$ cat config.mk
export PLATFORM = asap7
export DESIGN_NAME = reg_writeback_queue
export DESIGN_NICKNAME = d
export VERILOG_FILES = /design/src/rtl/rf_pkg.sv /design/src/rtl/wbq_fifo.sv /design/src/rtl/reg_writeback_queue.sv
export SDC_FILE = /design/constraint.sdc
export NUM_CORES = 1
export LEC_CHECK = 0
export BUFFER_PORTS_ARGS = -buffer_cell BUFx4_ASAP7_75t_R
export CAP_MARGIN = 20
export CORE_ASPECT_RATIO = 0.9
export CORE_UTILIZATION = 66
export CORNER = BC
export DETAILED_ROUTE_END_ITERATION = 10
export PLACE_DENSITY = 0.95
export SLEW_MARGIN = 20
export SYNTH_ARGS = -nofsm -noshare
export SYNTH_HDL_FRONTEND = slang
export SYNTH_SLANG_ARGS = --single-unit
$ cat constraint.sdc
# times in ps, capacitances in fF
create_clock -name clk -period 610 [get_ports clk]
set_input_delay 91.5 -clock clk [delete_from_list [all_inputs] [get_ports clk]]
set_output_delay 91.5 -clock clk [all_outputs]
set_load 1 [all_outputs]
$ cat src/rtl/rf_pkg.sv
// Shared register-file definitions: window/register geometry and the
// window-relative to physical register index mapping. Both the writeback
// queue and the register file use this package, so they agree on aliasing.
//   NUM_WINDOWS   - architectural register windows (4)
//   NUM_PHYS_REGS - physical registers backing all windows (8)
//   phys_idx()    - (2*win + reg) mod 8; adjacent windows overlap by 2 regs
package rf_pkg;

  localparam int NUM_WINDOWS   = 4;
  localparam int NUM_PHYS_REGS = 8;
  localparam int WIN_W         = 2;
  localparam int REG_W         = 2;
  localparam int PHYS_W        = 3;

  typedef logic [WIN_W-1:0]  win_t;
  typedef logic [REG_W-1:0]  reg_t;
  typedef logic [PHYS_W-1:0] phys_t;

  // Windows step by two physical registers, so the top half of window w
  // is the bottom half of window w+1; the wrap past 7 is the mod 8.
  function automatic phys_t phys_idx(input win_t win, input reg_t rnum);
    logic [3:0] sum;
    sum = {1'b0, win, 1'b0} + {2'b00, rnum};
    return sum[PHYS_W-1:0];
  endfunction

endpackage

$ cat src/rtl/wbq_fifo.sv
// Circular buffer holding pending register writebacks.
//   clk, rst_n         - clock, asynchronous active-low reset
//   push, pop, flush   - enqueue at tail / dequeue head / discard everything
//   push_win/reg/data  - entry written on push
//   count              - current occupancy (0..DEPTH)
//   rd_ptr             - head slot index
//   ent_win/reg/data   - raw slot contents, exposed for head readout and
//                        forwarding lookup in the parent
// The parent only pushes when count < DEPTH and only pops when count != 0.
module wbq_fifo
  import rf_pkg::*;
#(
  parameter int DEPTH = 4,
  parameter int DW    = 16
) (
  input  logic                           clk,
  input  logic                           rst_n,
  input  logic                           push,
  input  logic                           pop,
  input  logic                           flush,
  input  win_t                           push_win,
  input  reg_t                           push_reg,
  input  logic [DW-1:0]                  push_data,
  output logic [$clog2(DEPTH):0]         count,
  output logic [$clog2(DEPTH)-1:0]       rd_ptr,
  output win_t [DEPTH-1:0]               ent_win,
  output reg_t [DEPTH-1:0]               ent_reg,
  output logic [DEPTH-1:0][DW-1:0]       ent_data
);

  localparam int PW = $clog2(DEPTH);
  localparam int CW = PW + 1;

  logic [PW-1:0] wr_ptr;

  // DEPTH is a power of two, so pointer increment wraps naturally.
  always_ff @(posedge clk or negedge rst_n) begin
    if (!rst_n) begin
      rd_ptr   <= '0;
      wr_ptr   <= '0;
      count    <= '0;
      ent_win  <= '0;
      ent_reg  <= '0;
      ent_data <= '0;
    end else if (flush) begin
      rd_ptr <= '0;
      wr_ptr <= '0;
      count  <= '0;
    end else begin
      if (push) begin
        ent_win[wr_ptr]  <= push_win;
        ent_reg[wr_ptr]  <= push_reg;
        ent_data[wr_ptr] <= push_data;
        wr_ptr           <= wr_ptr + PW'(1);
      end
      if (pop) begin
        rd_ptr <= rd_ptr + PW'(1);
      end
      count <= count + CW'(push) - CW'(pop);
    end
  end

endmodule

$ cat src/rtl/reg_writeback_queue.sv
// Queue of pending register-file writebacks with store-to-load forwarding.
//   clk, rst_n                 - clock, asynchronous active-low reset
//   wb_valid/wb_ready          - request handshake
//   wb_win, wb_reg, wb_data    - request address (window-relative) and value
//   drain_en                   - register-file write port granted this cycle
//   flush                      - discard all queued entries at this edge
//   rf_we, rf_win/reg/wdata    - head entry presented to the register file
//   lk_win, lk_reg             - forwarding lookup address
//   lk_hit, lk_data            - newest queued value for that physical reg
//   count                      - occupancy
//
// Handshakes: a request transfers on a rising edge where wb_valid and
// wb_ready are both 1 (and flush is 0); wb_ready depends only on occupancy,
// never on wb_valid or drain_en, and wb_* need not be held when wb_ready is 0.
// The head transfers to the register file on every edge where rf_we is 1;
// the register file captures rf_win/rf_reg/rf_wdata on that same edge.
module reg_writeback_queue
  import rf_pkg::*;
#(
  parameter int DEPTH = 4,
  parameter int DW    = 16
) (
  input  logic                   clk,
  input  logic                   rst_n,
  input  logic                   wb_valid,
  output logic                   wb_ready,
  input  logic [1:0]             wb_win,
  input  logic [1:0]             wb_reg,
  input  logic [DW-1:0]          wb_data,
  input  logic                   drain_en,
  input  logic                   flush,
  output logic                   rf_we,
  output logic [1:0]             rf_win,
  output logic [1:0]             rf_reg,
  output logic [DW-1:0]          rf_wdata,
  input  logic [1:0]             lk_win,
  input  logic [1:0]             lk_reg,
  output logic                   lk_hit,
  output logic [DW-1:0]          lk_data,
  output logic [$clog2(DEPTH):0] count
);

  localparam int PW = $clog2(DEPTH);
  localparam int CW = PW + 1;

  logic                     push;
  logic [PW-1:0]            rd_ptr;
  win_t [DEPTH-1:0]         ent_win;
  reg_t [DEPTH-1:0]         ent_reg;
  logic [DEPTH-1:0][DW-1:0] ent_data;
  logic                     not_empty;

  assign not_empty = (count != '0);
  assign wb_ready  = (count < CW'(DEPTH));
  assign push      = wb_valid && wb_ready && !flush;
  assign rf_we     = not_empty && drain_en && !flush;

  wbq_fifo #(
    .DEPTH (DEPTH),
    .DW    (DW)
  ) u_fifo (
    .clk       (clk),
    .rst_n     (rst_n),
    .push      (push),
    .pop       (rf_we),
    .flush     (flush),
    .push_win  (wb_win),
    .push_reg  (wb_reg),
    .push_data (wb_data),
    .count     (count),
    .rd_ptr    (rd_ptr),
    .ent_win   (ent_win),
    .ent_reg   (ent_reg),
    .ent_data  (ent_data)
  );

  // Head readout is forced to zero when empty so stale slots never show.
  assign rf_win   = not_empty ? ent_win[rd_ptr]  : '0;
  assign rf_reg   = not_empty ? ent_reg[rd_ptr]  : '0;
  assign rf_wdata = not_empty ? ent_data[rd_ptr] : '0;

  // Walk slots oldest to newest; a later match overrides an earlier one,
  // so the result is the newest resident write to that physical register.
  // Only stored entries are scanned, so same-cycle wb_data is not forwarded.
  phys_t         lk_phys;
  logic [PW-1:0] slot;

  always_comb begin
    lk_hit  = 1'b0;
    lk_data = '0;
    slot    = '0;
    lk_phys = phys_idx(lk_win, lk_reg);
    for (int k = 0; k < DEPTH; k++) begin
      slot = rd_ptr + PW'(k);
      if ((CW'(k) < count) && (phys_idx(ent_win[slot], ent_reg[slot]) == lk_phys)) begin
        lk_hit  = 1'b1;
        lk_data = ent_data[slot];
      end
    end
  end

endmodule

Word level (Yosys, flattened, before mapping) --
Index checks and enable logic that the tools add are counted. W data, S select, Z words.
Word-level totals: register bits after elaboration 87, output and inout bits 42
Operators by class: $add $sub $neg 11, order comparisons 11, equal/unequal tests 4, muxes and demuxes 47, bitwise gates (word level) 1, reduce and logical (&&, ||, !) cells 14
Operators with widths (count):
- $mux W16 | 10
- $bmux W16 S2 | 4
- $bwmux W64 | 1
- $bmux W2 S2 | 8
- $demux W16 S2 | 1
- $mux W2 | 15
- $bwmux W8 | 2
- $add A3 B2 Y3 | 5
- $lt A2 B3 Y1 const B | 5
- $eq A3 B3 Y1 | 4
- $logic_and A1 B1 Y1 | 9
- $lt A1 B3 Y1 const A | 2
- $lt A2 B3 Y1 const A | 2
- $add A2 B1 Y2 const B | 2
- $add A2 B2 Y2 const B | 2
- $demux W2 S2 | 1
- $mux W1 | 4
- $reduce_bool A2 Y1 | 2
- $add A3 B1 Y3 | 1
- $lt A3 B3 Y1 const B | 1
- $mux W3 | 1
- $reduce_bool A3 Y1 | 1
- $sub A3 B1 Y3 | 1
- $ge A2 B1 Y1 const B | 1
- other kinds (3) | 3

Longest topological paths before layout --
depth after elaboration 9, gate-level depth with buffers 12, depth with buffers taken out 8

Cells and area by module --
From an unflattened synthesis, not the netlist that was laid out.
Second synthesis, totals: cell total of the unflattened synthesis 973, area, all modules 115.488 µm²
Modules (own cells, without submodules):
- wbq_fifo | times used 1, cells an instance 409, area an instance 60.449 µm²
- reg_writeback_queue | times used 1, cells an instance 564, area an instance 55.040 µm²

Least setup slack after synthesis --
Ideal clock, no wire load.
path kind input to output, start point in lk_reg[1], end point out lk_data[10], data arrival time 295.0 ps, slack 223.5 ps, stages on the path 10, path buffers 2, path through NAND2x1 -> XOR2x2 -> OR3x1 -> OA211x2 -> AOI221x1 -> OR2x2 -> BUFx6f -> BUFx6f -> OAI21x1 -> OA21x2
Between the ends: cells in the longest elaborated chain, start to end 7
RTL lines:
- from (decl) | line reg_writeback_queue.sv:37 | input logic [1:0] lk_reg,
- $add A3 B2 Y3 (*) | line rf_pkg.sv:23 | sum = {1'b0, win, 1'b0} + {2'b00, rnum};
- $eq A3 B3 Y1 | line reg_writeback_queue.sv:95 | if ((CW'(k) < count) && (phys_idx(ent_win[slot], ent_reg[slot]) == lk_phys)) begin
- $logic_and A1 B1 Y1 | line reg_writeback_queue.sv:95
- $mux W16 (3 in a row) | line reg_writeback_queue.sv:95
- $mux W16 (*) | line reg_writeback_queue.sv:95
- to (decl) | line reg_writeback_queue.sv:39 | output logic [DW-1:0] lk_data,
Mark *: on every way between the ends. The rest lies on a longest branch, timed or not.

Final worst setup path --
start point reg u_fifo.rd_ptr[1], end point out lk_data[12]
Between the ends: cells in the longest elaborated chain, start to end 9
RTL lines:
- from (decl) | line wbq_fifo.sv:25 | output logic [$clog2(DEPTH)-1:0] rd_ptr,
- from (signal assigned) | line wbq_fifo.sv:57 | rd_ptr <= rd_ptr + PW'(1);
- $add A2 B1 Y2 / $bmux W2 S2 (equally long branches) | line reg_writeback_queue.sv:94, reg_writeback_queue.sv:95
- $bmux W2 S2 / $mux W2 (equally long branches) | line reg_writeback_queue.sv:95
- $mux W2 (not written as such) / $add A3 B2 Y3 (equally long branches) | line reg_writeback_queue.sv:95, rf_pkg.sv:23
- $add A3 B2 Y3 / $eq A3 B3 Y1 (equally long branches) | line rf_pkg.sv:23, reg_writeback_queue.sv:95
- $eq A3 B3 Y1 / $logic_and A1 B1 Y1 (equally long branches) | line reg_writeback_queue.sv:95
- $logic_and A1 B1 Y1 / $mux W16 (equally long branches) | line reg_writeback_queue.sv:95
- $mux W16 (2 in a row) | line reg_writeback_queue.sv:95
- $mux W16 (*) | line reg_writeback_queue.sv:95
Mark *: on every way between the ends. The rest lies on a longest branch, timed or not. The select of a mux whose other input is x is not followed.

==> flow_summary.yaml <==
route:
  dr.pass1.iters: 4
  vias_per_cell: 8.27
  m4_length_um: 519
  m3_length_mm: 1.12
  wl_per_cell_um: 2.20
  drt-total-wl_mm: 2.55
  ant_nets: 0
  drtIter0Drc: 417
  wl_m2_um: 879
  drc_errors: 0
  via_count: 9581
timing:
  min_period_ps: 574
  setup_viol: 0
  slew_viol_final: 0
  rsz0062_at_grt: "no"
  finalHoldViolCount: 0
  max_freq_mhz: 1740
  finalSetupTns_ps: 0
  relSlewSlack_pct: 8.73
  finalCritPeriodShare_pct: 94.1
  fin_worst_skew_ps: 3.13
  setup_ws_ps: 35.8
  worst_pin_slew_ps: 292
pwr:
  power_per_cell_area_nw_per_um2: 16000
  p_comb_share_pct: 69.0
  vdd_drop_max_mv: 5.60
  clockPowerShare_pct: 6.9
  p_sw_share_pct: 44.1
  p_int_w: 0.00114
  p_sw_w: 0.000897
  power_leakage_nw: 78.1
  p_seq_share_pct: 24.2
clocking:
  root_buffer: "BUFx4"
  clock_latency_ps: 48
  clkSinkCount: 87
  path_clk_slew_ps: 20
  ctsResizeCount: 0
  clockBufferDepth: 2
  htree_num_levels: 3
  ctsHoldBuffers: 0
  postCtsSetupBuffers: 0
  cts_tree: "done"
  cts_buffers: 9
setup_path:
  arrival_ps: 483
  r2r_setup_slack_ps: 316
  path_class: "register to output port"
  slowest_stage: "DFFASRHQNx1"
  cpPeakStageDelay_ps: 86
  crit_top_cell: "OA21x2"
  required_ps: 519
  cp-end-kind: "output port"
  crit_chain: "INVx2 > OA211x2 > NOR3x1 > OR5x1 > AND4x2 > NOR3x2 > OA21x2 > OA21x2 > BUFx4"
  rr_startpoint: "u_fifo.count[1]"
  crit_path_start_kind: "register"
  path_delay_family: "simple AND/OR/NAND/NOR gates"
  cp_num_buf_inv: 2
  crit_fanout: 36
  cp-startpoint: "u_fifo.rd_ptr[1]"
floorplanning:
  row_count: 46
  fp.dieArea_sq_um: 236
  initial_core_util_pct: 67.5
  ioPinCount: 71
  core_area_sq_um: 174
  die_h_um: 14.7
  die_w_um: 16.1
yosys:
  syn_inst: 969
  synthAdderAreaFrac_pct: 0.285
  ys_async_sr_fraction_pct: 100
  ys_ff_latch: 87
  seq_area_frac_synth_pct: 28.0
  synthSimpleGateAreaFrac_pct: 26.4
  synth_comb_area_leader: "compound AO/OA/AOI/OAI gates"
  synth.distinct_cells: 39
  ys_warn_count: 1
  synth_compound_area_share_pct: 34.3
  synthXorXnorAreaFrac_pct: 2.04
  synthFlopType: "DFFASRHQNx1"
  syn_area_per_cell_sq_um: 0.122
  syn_area_sq_um: 118
cells_and_area:
  antenna_cells: 0
  layout-drive-gt1-share_pct: 38.8
  final_cell_mix: "NAND2x1 (135), OA211x2 (127), OA21x2 (119)"
  nNetsFinal: 1091
  n_fill_cell: 870
  largest_reg_flops: 64
  area_growth_pct: 8.06
  final_common_cell: "NAND2x1"
global_route:
  grt_max_degree: 120
  grt_pass1_vias: 7977
  grt.total_usage_pct: 12.8
  grt_overflow: 0
  grt_pass1_wl_mm: 4.00
placed_design:
  gp_congestion: 0.575
  dp_slack_ps: 101
  io_buffer_count: 70
  hpwl_mm: 1.87
worst_hold_path:
  min_path_type: "register to register"
  hp-start: "u_fifo.ent_data[47]"
status:
  status: "finished, final reports clean"
job:
  cap_violations: 0
[final timing paths]
check | end | depth (start not counted)
max | lk_data[12] | 9
min | u_fifo.ent_data[47] | 2
max reg2reg | u_fifo.count[2] | 8
min reg2reg | u_fifo.ent_data[47] | 2
max in group asynchronous | u_fifo.ent_win[4] | 1
min in group asynchronous | u_fifo.ent_data[28] | 1
[power groups by stage]
stage          combinational [W]  sequential [W]  clock [W]
6_report                 0.00140        0.000492   0.000140
2_1_floorplan            0.00122        0.000466          0
3_3_place_gp             0.00136        0.000492          0
4_1_cts                  0.00139        0.000488   0.000139
3_5_place_dp             0.00138        0.000494          0
5_1_grt                  0.00145        0.000496   0.000145
[cell families after synthesis]
kind of cell,count (synthesis)
other cells,1
fa+ha+maj,2
flops,87
buf+inv,154
compound gates,371
xor+xnor,15
simple gates,339
[tightest hold or removal path, delay by kind of cell, from the launching register on]
family           cells  cell delay [ps]
flip-flops           1               44
AO/OA/AOI/OAI        1               12
AND/OR/NAND/NOR      1                7
[cell type report]
| type | instances | area [sq um] | share of cell area, % |
|---|---|---|---|
| Tie cell | 87 | 3.81 | 2.99 |
| Sequential cell | 87 | 33.0 | 25.9 |
| Tap cell | 92 | 2.68 | 2.11 |
| Inverter | 65 | 2.89 | 2.27 |
| Clock buffer | 12 | 1.46 | 1.15 |
| Clock inverter | 4 | 0.321 | 0.252 |
| Multi-Input combinational cell | 727 | 74.2 | 58.3 |
| Timing Repair Buffer | 84 | 8.86 | 6.97 |
[cell usage after synthesis (8+ instances only)]
| master | number | share of area (%) |
|---|---|---|
| AND2x2 | 34 | 2.5 |
| AND3x1 | 22 | 1.6 |
| AND4x1 | 8 | 0.69 |
| AO21x1 | 79 | 5.9 |
| AOI21x1 | 8 | 0.79 |
| BUFx2 | 74 | 4.6 |
| DFFASRHQNx1 | 87 | 28 |
| INVx1 | 64 | 2.4 |
| NAND2x1 | 135 | 10 |
| NOR2x1 | 53 | 3.9 |
| OA211x2 | 127 | 13 |
| OA21x2 | 119 | 10 |
| OAI21x1 | 22 | 2.2 |
| OR3x1 | 41 | 3.0 |
| OR4x1 | 29 | 2.5 |
| XNOR2x2 | 10 | 1.4 |
[through the flow]
stage	total power [W]	utilization (%)	instance area (sq um)	hold WS [ps]	instances
4_1_cts	0.00201	73.0	127	48.7	1158
5_1_grt	0.00209	73.0	127	50.3	1158
3_5_place_dp	0.00188	71.9	125	48.2	1142
2_1_floorplan	0.00169	-	121	46.9	1055
3_3_place_gp	0.00185	71.4	125	48.1	1137
6_report	0.00204	73.0	127	48.8	1158
[per-layer routing]
metal  GRT usage (%)  part of all wire (%)  up-vias
M5              1.99                   1.4        0
M3              22.1                    44      977
M1                 -                     -     3531
M4              4.00                    20       50
M6                 0                     0        0
M2              35.1                    34     5023
M7                 0                     0        -
Note: power is estimated with default switching activity, not from simulation.
